**config.mk**
```make
export PLATFORM = ihp-sg13g2
export DESIGN_NAME = alu_issue_stage
export DESIGN_NICKNAME = d
export VERILOG_FILES = /design/src/rtl/alu_issue_stage.sv
export SDC_FILE = /design/constraint.sdc
export NUM_CORES = 1
export LEC_CHECK = 0
export BUFFER_PORTS_ARGS = -buffer_cell sg13g2_buf_2
export CAP_MARGIN = 20
export CORE_ASPECT_RATIO = 0.9
export CORE_UTILIZATION = 50
export DETAILED_ROUTE_END_ITERATION = 8
export GPL_TIMING_DRIVEN = 0
export PLACE_DENSITY = 0.79
export SLEW_MARGIN = 10
export SYNTH_ARGS = -nofsm -noshare
export SYNTH_HDL_FRONTEND = slang
export SYNTH_SLANG_ARGS = --single-unit
```
**constraint.sdc**
```tcl
create_clock -name clk -period 2.6 [get_ports clk]
set_clock_uncertainty 0.05 [all_clocks]
set_input_delay 0.26 -clock clk [delete_from_list [all_inputs] [get_ports clk]]
set_output_delay 0.26 -clock clk [all_outputs]
set_load 0.005 [all_outputs]
```
**src/rtl/alu_issue_stage.sv**
```systemverilog
// Issue stage in front of the 32-bit combinational ALU: a command FIFO feeds the ALU
// from storage only, and each ALU result is captured into a valid/ready output slot.
module alu_issue_stage #(
  parameter int DEPTH = 4,
  parameter int CNT_W = 16
) (
  input  logic                     clk,
  input  logic                     rst,
  input  logic                     in_valid,
  output logic                     in_ready,
  input  logic [31:0]              in_x,
  input  logic [31:0]              in_y,
  input  logic [2:0]               in_op,
  output logic [31:0]              alu_x,
  output logic [31:0]              alu_y,
  output logic [2:0]               alu_op,
  input  logic [31:0]              alu_z,
  input  logic                     alu_zero,
  input  logic                     alu_equal,
  input  logic                     alu_overflow,
  output logic                     out_valid,
  input  logic                     out_ready,
  output logic [31:0]              out_z,
  output logic                     out_zero,
  output logic                     out_equal,
  output logic                     out_overflow,
  output logic [2:0]               out_op,
  output logic                     out_reserved,
  output logic [$clog2(DEPTH):0]   level,
  output logic [CNT_W-1:0]         issued
);

  localparam int AW = $clog2(DEPTH);
  localparam int LW = AW + 1;
  localparam logic [LW-1:0] FULL    = LW'(DEPTH);
  localparam logic [2:0]    OP_RSVD = 3'b111;

  logic [31:0]    x_mem  [DEPTH];
  logic [31:0]    y_mem  [DEPTH];
  logic [2:0]     op_mem [DEPTH];

  logic [AW-1:0]  wr_ptr_q, wr_ptr_d, rd_ptr_q, rd_ptr_d;
  logic [LW-1:0]  count_q, count_d;
  logic [CNT_W-1:0] issued_q, issued_d;
  logic           out_valid_q, out_valid_d;
  logic [31:0]    out_z_q, out_z_d;
  logic           out_zero_q, out_zero_d;
  logic           out_equal_q, out_equal_d;
  logic           out_overflow_q, out_overflow_d;
  logic [2:0]     out_op_q, out_op_d;
  logic           out_reserved_q, out_reserved_d;

  logic           empty_s, push_s, cap_s;
  logic [31:0]    head_x_s, head_y_s;
  logic [2:0]     head_op_s;

  // Handshake qualifiers; a full FIFO never accepts, even on a same-cycle pop.
  always_comb begin
    empty_s   = (count_q == {LW{1'b0}});
    in_ready  = (count_q != FULL);
    push_s    = in_valid && in_ready;
    cap_s     = !empty_s && (!out_valid_q || out_ready);
    head_x_s  = x_mem[rd_ptr_q];
    head_y_s  = y_mem[rd_ptr_q];
    head_op_s = op_mem[rd_ptr_q];
  end

  // ALU is fed only from storage; an empty FIFO idles it on the reserved opcode.
  always_comb begin
    if (empty_s) begin
      alu_x  = 32'h0000_0000;
      alu_y  = 32'h0000_0000;
      alu_op = OP_RSVD;
    end else begin
      alu_x  = head_x_s;
      alu_y  = head_y_s;
      alu_op = head_op_s;
    end
  end

  // Pointer, occupancy and result-slot next state.
  always_comb begin
    wr_ptr_d       = wr_ptr_q;
    rd_ptr_d       = rd_ptr_q;
    count_d        = count_q;
    issued_d       = issued_q;
    out_valid_d    = out_valid_q;
    out_z_d        = out_z_q;
    out_zero_d     = out_zero_q;
    out_equal_d    = out_equal_q;
    out_overflow_d = out_overflow_q;
    out_op_d       = out_op_q;
    out_reserved_d = out_reserved_q;

    if (push_s) begin
      wr_ptr_d = wr_ptr_q + AW'(1);
    end else begin
      wr_ptr_d = wr_ptr_q;
    end

    case ({push_s, cap_s})
      2'b10:   count_d = count_q + LW'(1);
      2'b01:   count_d = count_q - LW'(1);
      default: count_d = count_q;
    endcase

    if (cap_s) begin
      rd_ptr_d       = rd_ptr_q + AW'(1);
      issued_d       = issued_q + CNT_W'(1);
      out_valid_d    = 1'b1;
      out_z_d        = alu_z;
      out_zero_d     = alu_zero;
      out_equal_d    = alu_equal;
      out_overflow_d = alu_overflow;
      out_op_d       = head_op_s;
      out_reserved_d = (head_op_s == OP_RSVD);
    end else if (out_valid_q && out_ready) begin
      out_valid_d = 1'b0;
    end else begin
      out_valid_d = out_valid_q;
    end
  end

  // Command storage; contents need no reset since count gates every read.
  always_ff @(posedge clk) begin
    if (push_s) begin
      x_mem[wr_ptr_q]  <= in_x;
      y_mem[wr_ptr_q]  <= in_y;
      op_mem[wr_ptr_q] <= in_op;
    end
  end

  // Control and result registers.
  always_ff @(posedge clk or posedge rst) begin
    if (rst) begin
      wr_ptr_q       <= {AW{1'b0}};
      rd_ptr_q       <= {AW{1'b0}};
      count_q        <= {LW{1'b0}};
      issued_q       <= {CNT_W{1'b0}};
      out_valid_q    <= 1'b0;
      out_z_q        <= 32'h0000_0000;
      out_zero_q     <= 1'b0;
      out_equal_q    <= 1'b0;
      out_overflow_q <= 1'b0;
      out_op_q       <= 3'b000;
      out_reserved_q <= 1'b0;
    end else begin
      wr_ptr_q       <= wr_ptr_d;
      rd_ptr_q       <= rd_ptr_d;
      count_q        <= count_d;
      issued_q       <= issued_d;
      out_valid_q    <= out_valid_d;
      out_z_q        <= out_z_d;
      out_zero_q     <= out_zero_d;
      out_equal_q    <= out_equal_d;
      out_overflow_q <= out_overflow_d;
      out_op_q       <= out_op_d;
      out_reserved_q <= out_reserved_d;
    end
  end

  assign out_valid    = out_valid_q;
  assign out_z        = out_z_q;
  assign out_zero     = out_zero_q;
  assign out_equal    = out_equal_q;
  assign out_overflow = out_overflow_q;
  assign out_op       = out_op_q;
  assign out_reserved = out_reserved_q;
  assign level        = count_q;
  assign issued       = issued_q;

endmodule

```
==> results.yml, run 1 <==
routing:
  drtIter0Drc: 294
  dr.pass1.iters: 5
  route.metal4.wl_um: 328
  wire_per_inst_um: 32.3
  vias: 8711
  ant_nets: 0
  drc: 0
  wl_metal2_um: 27100
  wl_metal3_um: 22100
  drt-total-wl_um: 49500
  viasPerCell: 5.68
die:
  core_region_area_um2: 52100
  num_tap_cells: 0
  die_x_um: 278
  die-area_um2: 70300
  num_rows: 57
  io_pins: 233
  die_y_um: 253
  start_util: 0.508
setup_path:
  path_max_fanout: 8
  cp-start-kind: "flop"
  cp.required_ns: 2.29
  cp_data_arrival_time_ns: 2.08
  crit_path_end_kind: "primary output"
  crit_type: "reg -> out"
final_layout:
  n_antenna_cell: 0
  final_nets: 1634
  drive_gt1_frac: 0.221
  final_common_cell: "dfrbpq_1"
  postLayoutCellArea_um2: 33400
  layout_common_cells: "dfrbpq_1 (331), mux2_1 (305), tiehi (268), buf_2 (263), buf_1 (84)"
  area_growth_pct: 26.2
timing:
  setup_violations: 0
  fmax_ghz: 0.419
  fin_hold_ws_ns: 0.0799
  slew_headroom: 0.818
  setup_slack_ns: 0.212
  post-route-period-util: 0.919
  grt_setup_unrepaired: "no"
  setup-tns-final_ns: 0
  fin_crit_ns: 2.39
  tightest_slew_ns: 0.456
  hold_violations: 0
  drv_slew: 0
  drv_fanout: 0
cts:
  clock-root-buffer: "buf_8"
  cts_tree: "built"
  clock_sinks: 331
  cts_buffers: 51
  h-tree-depth: 3
  insertion_delay_ns: 0.32
  clockBufferDepth: 3
  clk_pin_slew_ns: 0.03
  holdBufCountCts: 0
place:
  placed_area_um2: 31000
  pre_cts_slack_ns: 0.330
  gp_congestion: 0.514
  io_buffer_count: 232
  dpl.hpwl_um: 37800
logic_synthesis:
  syn_area_um2: 26500
  yosysSeqAreaShare: 0.612
  synth_comb_area_leader: "multiplexers"
  yosysTopAreaCellShare: 0.612
  synth_compound_area_frac: 0.00363
  ys_top_cells_by_area: "dfrbpq_1 (61%), mux2_1 (21%), mux4_1 (9.6%)"
  synthXorXnorAreaFrac: 0.0121
  syn_area_per_cell_um2: 29.0
  ys_ff_latch: 331
  yosys.area.top_type: "dfrbpq_1"
  ys_warn_count: 1
  synthSimpleGateAreaFrac: 0.0377
  syn_inst: 912
  synthMuxAreaShare: 0.305
  synth_cell_types: 28
  synth_flop_cell: "dfrbpq_1"
global_routing:
  grt-ovfl-total: 0
  grt_max_degree: 9
  grt.total_usage: 0.0914
  grt_pass1_wl_um: 74400
  antenna_found_initial: 0
  grt_pass1_vias: 9613
status:
  status: "finished clean"
job:
  max_cap_violations: 0
pwr:
  ir_drop_mv: 12.7
  powerDensity_nw_per_um2: 676
  p_leak_nw: 1440
hold_path:
  hold_class: "in -> reg"
==> layer usage <==
metal	part of all wire	up-vias	track usage
Metal5	0	-	0
Metal4	0.0066	0	0
Metal3	0.45	57	0.147
Metal2	0.55	4026	0.226
Metal1	-	4628	-
==> critical path, stage by stage, from the launching register on <==
cell      delay, ns
dfrbpq_1       0.17
buf_2          0.16
buf_2          0.16
buf_1          0.36
buf_2          0.20
buf_2          0.24
mux4_1         0.30
nor2b_1        0.09
buf_2          0.09
==> worst paths after layout <==
| kind | start | to | slack [ns] | depth (start not counted) |
|---|---|---|---|---|
| min | alu_z[19] | out_z[19] | 0.08 | 2 |
| max | rd_ptr_q[0] | alu_x[23] | 0.21 | 8 |
| min in group asynchronous | rst | wr_ptr_q[1] | 0.35 | 3 |
| max in group asynchronous | rst | issued[12] | 1.61 | 5 |
| min reg2reg | issued[15] | issued[15] | 0.23 | 1 |
| max reg2reg | level[0] | x_mem[1][6] | 0.33 | 12 |
==> layout make-up <==
class / count / area, um2
Buffer: 66 / 751
Inverter: 3 / 16.3
Timing Repair Buffer: 296 / 2570
Multi-Input combinational cell: 511 / 9500
Sequential cell: 331 / 16200
Tie cell: 268 / 1950
Clock buffer: 58 / 2430
Fill cell: 2357 / 18700
==> what timing repair did <==
| action | in CTS | in global routing |
|---|---|---|
| setup buffers | 0 | 0 |
| endpoints found under the hold margin | 0 | 0 |
| setup endpoints to repair | 8 | 0 |
| gates resized for setup | 1 | 0 |
==> cell usage after synthesis (all sizes together) (2+ instances only) <==
library cell  count
nand2b            2
nand4             3
or2               3
a21oi             3
dfrbpq          331
mux2            305
nor3              4
xnor2            16
and4              5
nor2              5
nand3             5
mux4             67
nor2b            67
inv               3
nand2            12
xor2              6
buf              66
o21ai             4
==> stage by stage <==
stage                util  instances  power, mW
global placement    0.586       1411       17.9
CTS                 0.641       1533       22.8
detailed placement  0.595       1475       18.3
finish              0.641       1533       22.6
global route        0.641       1533       23.6
floorplan               -       1179       15.6
==> report_power, final <==
part / total (mW) / switching, mW / internal, mW
Combinational: 6.95 / 2.59 / 4.36
Clock: 4.48 / 1.50 / 2.98
Sequential: 11.2 / 0.852 / 10.3
==> flip-flops by register name, indices dropped and copies added, names as in the netlist, 2 cells and up <==
name,flops
x_mem,128
y_mem,128
out_z,32
issued,16
op_mem,12
level,3
out_op,3
rd_ptr_q,2
wr_ptr_q,2
==> logic make-up after synthesis <==
kind of cell              Yosys count
other                               1
muxes                             372
buffers and inverters              69
AOI/OAI and AO/OA                   9
xor gates and xnor gates           22
DFF                               331
and+or+nand+nor                   108
Power figures use the tool's default switching activity.
==> run 2, diff against run 1 <==
--- a/config.mk
+++ b/config.mk
@@ -8,10 +8,11 @@
 export BUFFER_PORTS_ARGS = -buffer_cell sg13g2_buf_2
 export CAP_MARGIN = 20
 export CORE_ASPECT_RATIO = 0.9
-export CORE_UTILIZATION = 50
+export CORE_UTILIZATION = 60
 export DETAILED_ROUTE_END_ITERATION = 8
 export GPL_TIMING_DRIVEN = 0
-export PLACE_DENSITY = 0.79
+export MAX_ROUTING_LAYER = Metal4
+export PLACE_DENSITY = 0.91
 export SLEW_MARGIN = 10
 export SYNTH_ARGS = -nofsm -noshare
 export SYNTH_HDL_FRONTEND = slang
==> run 2 against run 1 <==
  * Fmax is 1.3% higher
  * Routed wire length increased by 1.9%
  * Sequential power barely moved
  * Design area barely moved
==> results.yml, run 2 (synthesis gave the netlist of run 1 again) <==
die:
  io_pins: 233
  start_util: 0.610
  num_tap_cells: 0
  core_region_area_um2: 43400
  die_x_um: 256
  die-area_um2: 60100
  num_rows: 52
  die_y_um: 234
global_routing:
  grt_max_degree: 9
  grt.total_usage: 0.151
  grt-ovfl-total: 0
  grt_pass1_vias: 9882
  antenna_found_initial: 0
  grt_pass1_wl_um: 76500
setup_path:
  crit_path_end_kind: "primary output"
  cp-start-kind: "flop"
  max_stage_delay_ns: 0.37
  critPathTopFamily: "buffers and inverters"
  r2r_setup_slack_ns: 0.41
  crit_chain: "buf_2 -> buf_2 -> buf_2 -> buf_2 -> buf_1 -> mux4_1 -> nor2b_1 -> buf_2"
  cp_common_cell: "buf_2"
  crit_type: "reg -> out"
  cp_data_arrival_time_ns: 2.05
  cp.required_ns: 2.29
  crit_slowest_cell: "buf_1"
  path_max_fanout: 8
  crit_buf_inv: 6
cts:
  holdBufCountCts: 0
  post-cts-setup-buffers: 0
  cts_buffers: 51
  clockBufferDepth: 3
  h-tree-depth: 3
  clock-root-buffer: "buf_8"
  clock_sinks: 331
  clk_pin_slew_ns: 0.03
  insertion_delay_ns: 0.31
  cts_tree: "built"
timing:
  hold_violations: 0
  tightest_slew_ns: 0.455
  grt_setup_unrepaired: "no"
  setup-tns-final_ns: 0
  post-route-period-util: 0.906
  fmax_ghz: 0.424
  drv_fanout: 0
  slew_headroom: 0.819
  setup_violations: 0
  drv_slew: 0
  fin_crit_ns: 2.36
routing:
  wire_per_inst_um: 32.9
  ant_nets: 0
  drtIter0Drc: 377
  dr.pass1.iters: 4
  viasPerCell: 5.83
  drt-total-wl_um: 50500
  vias: 8942
  drc: 0
place:
  dpl.hpwl_um: 37800
  gp_congestion: 0.637
  numPlacedInstances: 1476
  io_buffer_count: 232
pwr:
  p_int_mw: 17.7
  ir_drop_mv: 17.4
  p_sw_mw: 5.03
  clkPwrFrac: 0.196
  powerDensity_nw_per_um2: 679
  p_sw_frac: 0.222
  combPwrFrac: 0.308
  p_leak_nw: 918
  pwr-share-seq: 0.495
final_layout:
  drive_gt1_frac: 0.221
  final_common_cell: "dfrbpq_1"
  area_growth_pct: 26.2
  multiInputGateArea_um2: 9500
  layout_common_cells: "dfrbpq_1 (331), mux2_1 (305), tiehi (268), buf_2 (263), buf_1 (85)"
  filler_cell_count: 1551
  n_antenna_cell: 0
  finalNonFillerCells: 1534
  final_nets: 1635
  seq_area_um2: 16200
job:
  max_cap_violations: 0
status:
  status: "finished clean"
hold_path:
  hold_class: "in -> reg"
run 2: cell types whose count changed in the layout (fill, tap and decap cells not counted):
cell / delta
buf_1: +1
run 2: final timing paths:
kind                             start           to  cells after the start
hold / removal               alu_z[21]    out_z[21]                      2
max in group asynchronous          rst    out_z[17]                      6
hold reg to reg             issued[15]   issued[15]                      1
setup reg to reg              level[0]  x_mem[1][4]                     12
min in group asynchronous          rst  wr_ptr_q[1]                      4
setup / recovery           rd_ptr_q[0]    alu_x[24]                      8
run 2: per-stage QoR:
step	power (mW)	hold slack, ns	util	setup WS [ns]	instance area [um2]
after global placement	17.8	0.217	0.704	0.544	30500
after detailed placement	18.2	0.229	0.714	0.389	31000
final	22.7	0.0872	0.771	0.243	33400
after floorplan	15.6	0.214	-	0.978	28400
after CTS	22.8	0.0550	0.771	0.0295	33400
after global routing	23.6	0.0454	0.771	0.105	33400
run 2: layout make-up:
| cell class | count | area share |
|---|---|---|
| Buffer | 66 | 0.0225 |
| Clock buffer | 58 | 0.0728 |
| Inverter | 3 | 0.000488 |
| Multi-Input combinational cell | 511 | 0.284 |
| Sequential cell | 331 | 0.485 |
| Tie cell | 268 | 0.0582 |
| Timing Repair Buffer | 297 | 0.0771 |
run 2: power groups by stage:
stage               clock (mW)  combinational (mW)  sequential (mW)
detailed placement           0                6.97             11.3
CTS                       4.48                7.08             11.2
finish                    4.46                7.00             11.2
floorplan                    0                4.70             11.0
global route              4.66                7.53             11.4
global placement             0                6.64             11.2
run 2: timing repair:
item                       4_1_cts  5_1_grt
gates resized for setup          0        1
hold endpoints to repair         0        0
setup endpoints to repair        0        8
run 2: layer usage:
metal,vias up,routed length [um],GRT usage
Metal1,4637,-,-
Metal2,4182,28300,0.280
Metal3,123,21200,0.166
Metal5,-,0,-
Metal4,0,985,0.00317
